===== config.mk =====
export PLATFORM = ihp-sg13g2
export DESIGN_NAME = display_decoder
export DESIGN_NICKNAME = d
export VERILOG_FILES = /design/src/rtl/display_pkg.sv /design/src/rtl/seg7_lut.sv /design/src/rtl/display_decoder.sv
export SDC_FILE = /design/constraint.sdc
export NUM_CORES = 1
export LEC_CHECK = 0
export ABC_CLOCK_PERIOD_IN_PS = 920
export BUFFER_PORTS_ARGS = -buffer_cell sg13g2_buf_2
export CAP_MARGIN = 40
export CORE_AREA = 20 20 83 86
export DETAILED_ROUTE_END_ITERATION = 16
export DIE_AREA = 0 0 103 106
export HOLD_SLACK_MARGIN = 0.08
export PLACE_DENSITY_LB_ADDON = 0.2
export SKIP_LAST_GASP = 1
export SYNTH_ARGS = -nofsm -noshare
export SYNTH_HDL_FRONTEND = slang
export SYNTH_HIERARCHICAL = 1
export SYNTH_SLANG_ARGS = --single-unit
export TNS_END_PERCENT = 30

===== constraint.sdc =====
create_clock -name clk -period 0.92 [get_ports clk]
set_clock_uncertainty 0.15 [all_clocks]
set_input_delay 0.046 -clock clk [delete_from_list [all_inputs] [get_ports clk]]
set_output_delay 0.046 -clock clk [all_outputs]
set_load 0.005 [all_outputs]

===== src/rtl/display_pkg.sv =====
// Shared segment constants for the seven-segment display path.
// Glyphs are active-high, bit order {a,b,c,d,e,f,g}.
package display_pkg;

    typedef logic [6:0] glyph_t;

    localparam int unsigned SEG_A = 6;
    localparam int unsigned SEG_B = 5;
    localparam int unsigned SEG_C = 4;
    localparam int unsigned SEG_D = 3;
    localparam int unsigned SEG_E = 2;
    localparam int unsigned SEG_F = 1;
    localparam int unsigned SEG_G = 0;

    localparam glyph_t GLYPH_0 = 7'b1111110;
    localparam glyph_t GLYPH_1 = 7'b0110000;
    localparam glyph_t GLYPH_2 = 7'b1101101;
    localparam glyph_t GLYPH_3 = 7'b1111001;
    localparam glyph_t GLYPH_4 = 7'b0110011;
    localparam glyph_t GLYPH_5 = 7'b1011011;
    localparam glyph_t GLYPH_6 = 7'b1011111;
    localparam glyph_t GLYPH_7 = 7'b1110000;
    localparam glyph_t GLYPH_8 = 7'b1111111;
    localparam glyph_t GLYPH_9 = 7'b1111011;
    localparam glyph_t GLYPH_A = 7'b1110111;
    localparam glyph_t GLYPH_B = 7'b0011111;
    localparam glyph_t GLYPH_C = 7'b1001110;
    localparam glyph_t GLYPH_D = 7'b0111101;
    localparam glyph_t GLYPH_E = 7'b1001111;
    localparam glyph_t GLYPH_F = 7'b1000111;

    localparam glyph_t GLYPH_OFF = '0;
    localparam glyph_t GLYPH_ALL = '1;

    // Source chosen for the next segment pattern.
    typedef enum logic [1:0] {
        SRC_OFF,
        SRC_ALL,
        SRC_DIGIT
    } src_t;

endpackage


===== src/rtl/seg7_lut.sv =====
// Combinational 4-bit digit to active-high seven-segment glyph lookup.
module seg7_lut
    import display_pkg::*;
#(
    parameter bit HEX_EN = 1'b0
) (
    input  logic [3:0] digit,
    output glyph_t     glyph
);

    always_comb begin
        glyph = GLYPH_OFF;
        case (digit)
            4'd0:  glyph = GLYPH_0;
            4'd1:  glyph = GLYPH_1;
            4'd2:  glyph = GLYPH_2;
            4'd3:  glyph = GLYPH_3;
            4'd4:  glyph = GLYPH_4;
            4'd5:  glyph = GLYPH_5;
            4'd6:  glyph = GLYPH_6;
            4'd7:  glyph = GLYPH_7;
            4'd8:  glyph = GLYPH_8;
            4'd9:  glyph = GLYPH_9;
            // Non-decimal codes stay dark unless hex display is enabled.
            4'd10: glyph = HEX_EN ? GLYPH_A : GLYPH_OFF;
            4'd11: glyph = HEX_EN ? GLYPH_B : GLYPH_OFF;
            4'd12: glyph = HEX_EN ? GLYPH_C : GLYPH_OFF;
            4'd13: glyph = HEX_EN ? GLYPH_D : GLYPH_OFF;
            4'd14: glyph = HEX_EN ? GLYPH_E : GLYPH_OFF;
            4'd15: glyph = HEX_EN ? GLYPH_F : GLYPH_OFF;
            default: glyph = GLYPH_OFF;
        endcase
    end

endmodule


===== src/rtl/display_decoder.sv =====
// BCD/hex to seven-segment decoder with lamp-test, blanking and a
// registered, polarity-selectable segment output.
module display_decoder
    import display_pkg::*;
#(
    parameter bit ACTIVE_LOW = 1'b1,
    parameter bit HEX_EN     = 1'b0
) (
    input  logic       clk,
    input  logic       rst,
    input  logic [3:0] led_in,
    input  logic       blank,
    input  logic       lamp_test,
    output logic [6:0] led
);

    glyph_t glyph;
    glyph_t lit;
    glyph_t drive;
    glyph_t off_drive;
    src_t   src;

    seg7_lut #(
        .HEX_EN (HEX_EN)
    ) u_lut (
        .digit (led_in),
        .glyph (glyph)
    );

    always_comb begin
        src = SRC_DIGIT;
        if (lamp_test)
            src = SRC_ALL;
        else if (blank)
            src = SRC_OFF;
    end

    always_comb begin
        lit = GLYPH_OFF;
        case (src)
            SRC_ALL:   lit = GLYPH_ALL;
            SRC_OFF:   lit = GLYPH_OFF;
            SRC_DIGIT: lit = glyph;
            default:   lit = GLYPH_OFF;
        endcase
    end

    // Common-anode pins sink current, so lit segments drive low.
    assign drive     = ACTIVE_LOW ? ~lit : lit;
    assign off_drive = ACTIVE_LOW ? ~GLYPH_OFF : GLYPH_OFF;

    always_ff @(posedge clk) begin
        if (rst)
            led <= off_drive;
        else
            led <= drive;
    end

endmodule


==> results of run 1 <==
cells by family (layout without fill, tap and decap cells):
logic type             count (synthesis)  after routing  synth area share (%)
AOI/OAI and AO/OA                     15             15                 18.41
buffers and inverters                  5             26                 11.48
DFF                                    7              7                 45.22
muxes                                  1              1                 2.393
other                                  1              7                0.9570
and+or+nand+nor                       19             19                 21.53
synth_stat cells, drive strengths merged:
cell,n
mux2,1
tiehi,1
nor2b,9
buf,2
inv,3
nor2,3
nand2,3
a22oi,2
dfrbpq,7
nand3,1
or2,1
nand2b,1
and2,1
o21ai,10
a21oi,3
layer usage:
metal / GRT usage, % / routed length, µm / up-vias
Metal3: 3.292 / 703 / 0
Metal1: - / - / 210
Metal5: 0 / 0 / -
Metal2: 3.770 / 564 / 146
Metal4: 0 / 0 / 0
worst max-delay path: cells and delay by family:
family | cells | cell delay (ns)
buffers and inverters | 2 | 0.46
and+or+nand+nor | 1 | 0.07
AOI/OAI and AO/OA | 1 | 0.07
metrics by stage:
stage               hold WS, ns  total power, mW  setup WS (ns)
finish                  0.09154           0.6422         0.1546
global route             0.1387           0.6665         0.1089
CTS                     0.09171           0.6463         0.1494
detailed placement       0.1028           0.5101        0.01807
global placement        0.09972           0.5098        0.02350
floorplan              -0.02241           0.4812         0.1483
cell type report:
class | count | area (µm²)
clock buffers | 3 | 27.22
clock inverters | 1 | 5.443
fillers | 290 | 2818
inverters | 3 | 18.14
multi-input cells | 35 | 321.1
flip-flops and latches | 7 | 342.9
tie cells | 7 | 50.80
repair buffers | 19 | 190.5
cells in the final DEF, fill, tap and decap left out, drive strengths merged:
cell / synthesis / routed
buf: 2 / 19
o21ai: 10 / 10
nor2b: 9 / 9
dfrbpq: 7 / 7
tiehi: 1 / 7
inv: 3 / 4
dlygate4sd3: 0 / 3
nand2: 3 / 3
nor2: 3 / 3
a21oi: 3 / 3
a22oi: 2 / 2
nand2b: 1 / 1
or2: 1 / 1
nand3: 1 / 1
mux2: 1 / 1
and2: 1 / 1
final timing paths:
kind                  start  depth (start not counted)     end
setup / recovery      blank                          4  led[2]
hold / removal    led_in[0]                          4  led[2]
report_power, final:
part | switching (mW) | internal, mW
clock network | 0.0624 | 0.0674
registers | 0.00242 | 0.413
logic | 0.0445 | 0.0523
==> flow_summary.ini, run 1 <==
[outcome]
status = complete, no violations

[routing]
vias = 356
drt-total-wl_um = 1268
routedWlPerCell_um = 16.91
drcViolationCount = 0
drtIter0Drc = 21
viasPerCell = 4.747
dr.pass1.iters = 4
ant_nets = 0

[layout]
drive_above_1_share_pct = 25.33
antenna_cells = 0
nets = 84
final_design_area_no_fill_um2 = 956.2
fin_util_pct = 25.34
max_flop_register = led
largest_reg_flops = 7
reg_top3 = led: 7 flops
syn2layout_area_growth_pct = 26.08
stdcell_count = 75

[die]
die-area_um2 = 10920
num_rows = 16
die_w_um = 103
dieHeight_um = 106
io_pins = 15
initial_core_util_pct = 20.10
fp.coreArea_um2 = 3774
nWellTaps = 0

[setup_path]
arrival_ns = 0.64
start_kind = primary input
cp_max_fo = 7
cp-end-kind = flop
cp.required_ns = 0.80
crit_chain = dlygate4sd3_1, buf_2, nor2b_1, o21ai_1
cpMaxStageDelayCell = dlygate4sd3_1
path_class = primary input to flop
max_stage_delay_ns = 0.36

[run]
max-cap-violations = 0

[global_routing]
gr-total-overflow = 0
grt_pass1_wl_um = 2037
grt_start_max_net_pins = 9
grt_pass1_vias = 395
grt_antenna_before_repair = 0
grt_use_total_pct = 1.753

[sta]
slew_headroom_pct = 95.66
setup_viol = 0
final.setup.tns_ns = 0
rsz0062_at_grt = false
finalCriticalPeriod_ns = 0.7654
tightest_slew_ns = 0.1088
final_hold_viol_count = 0
finalCritPeriodShare_pct = 83.19
fmax_mhz = 1307
drv_slew = 0
fanout_violations = 0

[power]
power.density_nw_per_um2 = 671.7
vdd_drop_max_mv = 1.299
p_leak_nw = 174.9

[cts]
holdBufCountCts = 3
cts_inserted_buffers = 3
cts_tree = built
postCtsSetupBuffers = 0
clock_sinks = 7
ctsResizeCount = 0
clockBufferDepth = 2
h-tree-depth = 1
path_clk_slew_ns = 0.04
cts_root_buf = buf_2

[yosys]
post-synth-top-area-cell = dfrbpq_1
synth_cells = 48
yosys-top-cells-area = dfrbpq_1 45%, o21ai_1 12%, nor2b_1 11%
netlist.area_leader.share_pct = 45.22
syn-cell-area_um2 = 758.4
synth_area_per_cell_um2 = 15.80
ys_seq_area_share_pct = 45.22
synth_cell_types = 17
ys_ff_latch = 7
synth-warning-count = 4

[placed_design]
dpl_cell_area_um2 = 874.5
placed_cells = 68
io_buffers = 14
gp_congestion = 0.4816
hpwl_um = 1055

[hold_path]
hold_path_class = primary input to flop
(Power assumes the default switching activity.)
==> inputs of run 2 (changes only) <==
ABC_CLOCK_PERIOD_IN_PS = 800   (was 920)
clock period = 0.8 ns   (was 0.92 ns; I/O delays follow)
==> run 2 against run 1 <==
Effect of this change: cell area grew 4.6%; clock-buffer cell count is the same; global-route usage grew 0.077 points; total power grew 17%; critical path depth is the same; final cell count grew 8.0%; hold slack gained 0.041 ns; first-iteration DRC count shrank 24%; die area is the same; clock power grew 19%; sequential power grew 15%; wire length grew 3.1%.
==> flow_summary.ini, run 2 (synthesis gave the netlist of run 1 again) <==
[outcome]
status = complete, no violations

[cts]
path_clk_slew_ns = 0.04
postCtsSetupBuffers = 0
h-tree-depth = 1
cts_inserted_buffers = 3
cts_root_buf = buf_2
holdBufCountCts = 3
clockBufferDepth = 2
ctsResizeCount = 0
cts_tree = built
clock_sinks = 7

[sta]
slew_headroom_pct = 95.93
finalCritPeriodShare_pct = 93.38
final_hold_viol_count = 0
rsz0062_at_grt = false
setup_viol = 0
finalCriticalPeriod_ns = 0.7470
fanout_violations = 0
tightest_slew_ns = 0.1021
drv_slew = 0
fmax_mhz = 1339

[routing]
dr.pass1.iters = 3
vias = 371
routedWlPerCell_um = 16.14
drcViolationCount = 0
viasPerCell = 4.580
drt-total-wl_um = 1307
ant_nets = 0
drtIter0Drc = 16

[power]
power.density_nw_per_um2 = 749.3
p_leak_nw = 176.0
p_sw_share_pct = 17.63
comb_power_share_pct = 15.5
power.switching_mw = 0.1321
pwr-share-seq_pct = 63.8
p_clk_share_pct = 20.7
vdd_drop_max_mv = 1.759
finalPower_mw = 0.7491
p_int_mw = 0.6168

[run]
max-cap-violations = 0

[die]
fp.coreArea_um2 = 3774
die-area_um2 = 10920
num_rows = 16
dieHeight_um = 106
nWellTaps = 0
die_w_um = 103
io_pins = 15
initial_core_util_pct = 20.10

[global_routing]
gr-total-overflow = 0
grt_start_max_net_pins = 9
grt_antenna_before_repair = 0
grt_pass1_vias = 376
grt_pass1_wl_um = 2095
grt_use_total_pct = 1.830

[setup_path]
arrival_ns = 0.63
max_stage_delay_ns = 0.36
cp.required_ns = 0.68
start_kind = primary input
startpoint = blank
path_class = primary input to flop
crit_family = buffers and inverters
cpMaxStageDelayCell = dlygate4sd3_1
crit_chain = dlygate4sd3_1, buf_2, nor2b_1, o21ai_1
cp_max_fo = 7
crit_buf_inv = 2
cp-end-kind = flop

[layout]
layout_commonest_cell = buf_2
max_flop_register = led
syn2layout_area_growth_pct = 31.82
fin_util_pct = 26.49
seq_area_um2 = 342.9
largest_reg_flops = 7
nets = 90
antenna_cells = 0
drive_above_1_share_pct = 23.46
final_design_area_no_fill_um2 = 999.7
n_fill_cell = 277
multi_input_area_um2 = 321.1
layout_common_cells = 17 x buf_2, 10 x o21ai_1, 9 x nor2b_1
reg_top3 = led: 7 flops

[hold_path]
hold_depth = 5
hold_path_class = primary input to flop
hold_path.startpoint = led_in[0]
min_to = led[2]

[placed_design]
gp_congestion = 0.4881
io_buffers = 14
dpl_cell_area_um2 = 918.1
-- run 2: cell count changes in the layout (fill, tap and decap cells not counted) --
cell   previous run  this run
buf_1             2         8
-- run 2: power groups by stage --
stage	Sequential (mW)	Clock (mW)	Combinational (mW)
3_5_place_dp	0.482	0	0.110
3_3_place_gp	0.483	0	0.110
5_1_grt	0.478	0.177	0.132
6_report	0.478	0.155	0.116
2_1_floorplan	0.484	0	0.0696
4_1_cts	0.478	0.161	0.119
-- run 2: metrics by stage --
step / instances / hold slack [ns] / setup TNS (ns) / setup slack (ns)
CTS: 81 / 0.1365 / 0 / 0.04953
detailed placement: 74 / 0.09398 / -0.2686 / -0.06278
finish: 81 / 0.1320 / 0 / 0.05297
global route: 81 / 0.1513 / 0 / 0.01319
global placement: 74 / 0.09688 / -0.2565 / -0.06894
floorplan: 54 / -0.02841 / 0 / 0.03430
-- run 2: area by class of cell --
cell class                      instances  area share, %
Sequential cell                         7          34.30
Multi-Input combinational cell         35          32.12
Timing Repair Buffer                   25          23.41
Tie cell                                7          5.082
Clock buffer                            3          2.722
Inverter                                3          1.815
Clock inverter                          1         0.5445
-- run 2: worst max-delay path by stage --
stage / endpoint / slack (ns) / depth (start not counted)
finish: led[6] / 0.05 / 4
global route: led[1] / 0.01 / 4
CTS: led[6] / 0.05 / 4
detailed placement: led[6] / -0.06 / 6
global placement: led[3] / -0.07 / 6
floorplan: led[0] / 0.03 / 6
-- run 2: worst min-delay path, delay by kind of cell --
kind | cells | cell delay [ns]
AOI/OAI and AO/OA | 2 | 0.10
and+or+nand+nor | 1 | 0.10
buffers and inverters | 2 | 0.15
-- run 2: metal layers --
metal / vias to the layer above / part of all wire, % / wire length, µm / GRT usage [%]
Metal4: 0 / 0 / 0 / 0
Metal1: 223 / - / - / -
Metal3: 0 / 54 / 700 / 3.259
Metal5: - / 0 / 0 / 0
Metal2: 148 / 46 / 606 / 4.184
==> inputs of run 3 (changes only) <==
BUFFER_PORTS_ARGS = -buffer_cell sg13g2_buf_1   (was -buffer_cell sg13g2_buf_2)
GPL_TIMING_DRIVEN = 0   (was unset)
==> run 3 against run 2 <==
Effect of this change: first-iteration DRC count rose by 69%; total power up 3.7%; final cell count shrank 6.2%; non-clock buffer count down 5; wire length grew 1.4%; setup slack worse by 0.0046 ns; critical path depth shrank 1; cell area rose by 11%; via count shrank 1.3%; die area is the same.
==> flow_summary.ini, run 3 (synthesis gave the netlist of run 1 again) <==
[setup_path]
arrival_ns = 0.63
cpMaxStageDelayCell = dlygate4sd3_1
crit_chain = dlygate4sd3_1, nor2b_1, o21ai_1
crit_family = buffers and inverters
cp_max_fo = 7
cp.required_ns = 0.68
path_class = primary input to flop
start_kind = primary input
max_stage_delay_ns = 0.45
crit_buf_inv = 1
cp-end-kind = flop

[placed_design]
placed_cells = 68
gp_congestion = 0.4876
dp_slack_ns = -0.1872
hpwl_um = 1017
io_buffers = 12

[layout]
reg_top3 = led: 7 flops
antenna_cells = 0
stdcell_count = 76
nets = 85
largest_reg_flops = 7
syn2layout_area_growth_pct = 46.65
n_fill_cell = 261
fin_util_pct = 29.47
layout_common_cells = 12 x buf_1, 10 x o21ai_1, 7 x dfrbpq_1, 7 x tiehi, 6 x nor2b_1
max_flop_register = led
drive_above_1_share_pct = 19.74
layout_commonest_cell = buf_1

[global_routing]
gr-total-overflow = 0
grt_antenna_before_repair = 0
grt_use_metal3_pct = 2.930
grt_use_total_pct = 1.772
grtUsagemetal4_pct = 0
grt_pass1_vias = 362
grt_start_max_net_pins = 9
grt_pass1_wl_um = 2016
busiest_layer = Metal2
grt_use_metal2_pct = 4.368

[sta]
layout_setup_ws_ns = 0.04835
final_hold_viol_count = 0
fanout_violations = 0
slew_headroom_pct = 94.29
finalCritPeriodShare_pct = 93.96
fmax_mhz = 1330
rsz0062_at_grt = true
finalCriticalPeriod_ns = 0.7517
drv_slew = 0
whs_ns = 0.07756
setup_viol = 0
tightest_slew_ns = 0.1433

[routing]
wl_metal3_um = 709
dr.pass1.iters = 2
drt-total-wl_um = 1325
routedWlPerCell_um = 17.43
drtIter0Drc = 27
drcViolationCount = 0
vias = 366
ant_nets = 0
route.metal4.wl_um = 0
wirelength_metal2_um = 615
viasPerCell = 4.816

[cts]
cts_tree = built
clock_sinks = 7
clockBufferDepth = 2
cts_inserted_buffers = 3
cts_root_buf = buf_2
h-tree-depth = 1
path_clk_slew_ns = 0.04

[die]
initial_core_util_pct = 20.10
dieHeight_um = 106
nWellTaps = 0
num_rows = 16
die-area_um2 = 10920
io_pins = 15
die_w_um = 103
fp.coreArea_um2 = 3774

[power]
power.density_nw_per_um2 = 698.1
p_leak_nw = 173.4
finalPower_mw = 0.7765
vdd_drop_max_mv = 0.8825

[hold_path]
hold_path_class = primary input to flop

[outcome]
status = complete, no violations

[run]
max-cap-violations = 0
run 3: cell count changes in the layout (fill, tap and decap cells not counted):
cell / delta
buf_1: +4
nor2b_2: +3
a21oi_1: -1
nor2_1: -1
buf_2: -13
a21oi_2: +1
nor2b_1: -3
buf_16: +4
nor2_2: +1
run 3: cell type report:
| cell class | instances | area [µm²] | share of cell area [%] |
|---|---|---|---|
| plain buffers | 2 | 90.72 | 8.157 |
| inverters | 3 | 18.14 | 1.631 |
| tie cells | 7 | 50.80 | 4.568 |
| clock inverters | 1 | 5.443 | 0.4894 |
| flip-flops and latches | 7 | 342.9 | 30.83 |
| repair buffers | 18 | 235.9 | 21.21 |
| multi-input cells | 35 | 341.1 | 30.67 |
| clock buffers | 3 | 27.22 | 2.447 |
run 3: repair_timing:
action	4_1_cts	5_1_grt
setup buffers	0	3
endpoints found under the setup margin	3	6
pin swaps	0	2
hold buffers	3	0
endpoints found under the hold margin	7	0
gates resized for setup	2	13
run 3: layer usage:
layer	part of all wire (%)	up-vias
Metal2	46	153
Metal5	0	-
Metal1	-	213
Metal3	54	0
Metal4	0	0
run 3: final timing paths:
check | start | endpoint | cells after the start
setup / recovery | blank | led[3] | 3
hold / removal | led_in[0] | led[2] | 4
run 3: where the power goes:
| group | internal (mW) | switching, mW |
|---|---|---|
| logic | 0.0911 | 0.0567 |
| clock network | 0.0775 | 0.0736 |
| registers | 0.475 | 0.00238 |
| total | 0.644 | 0.133 |
run 3: per-stage QoR:
| step | area, µm² | TNS, ns |
|---|---|---|
| 3_3_place_gp | 889.1 | -0.5304 |
| 5_1_grt | 1112 | 0 |
| 6_report | 1112 | 0 |
| 2_1_floorplan | 802.0 | 0 |
| 4_1_cts | 988.8 | 0 |
| 3_5_place_dp | 903.6 | -0.9451 |
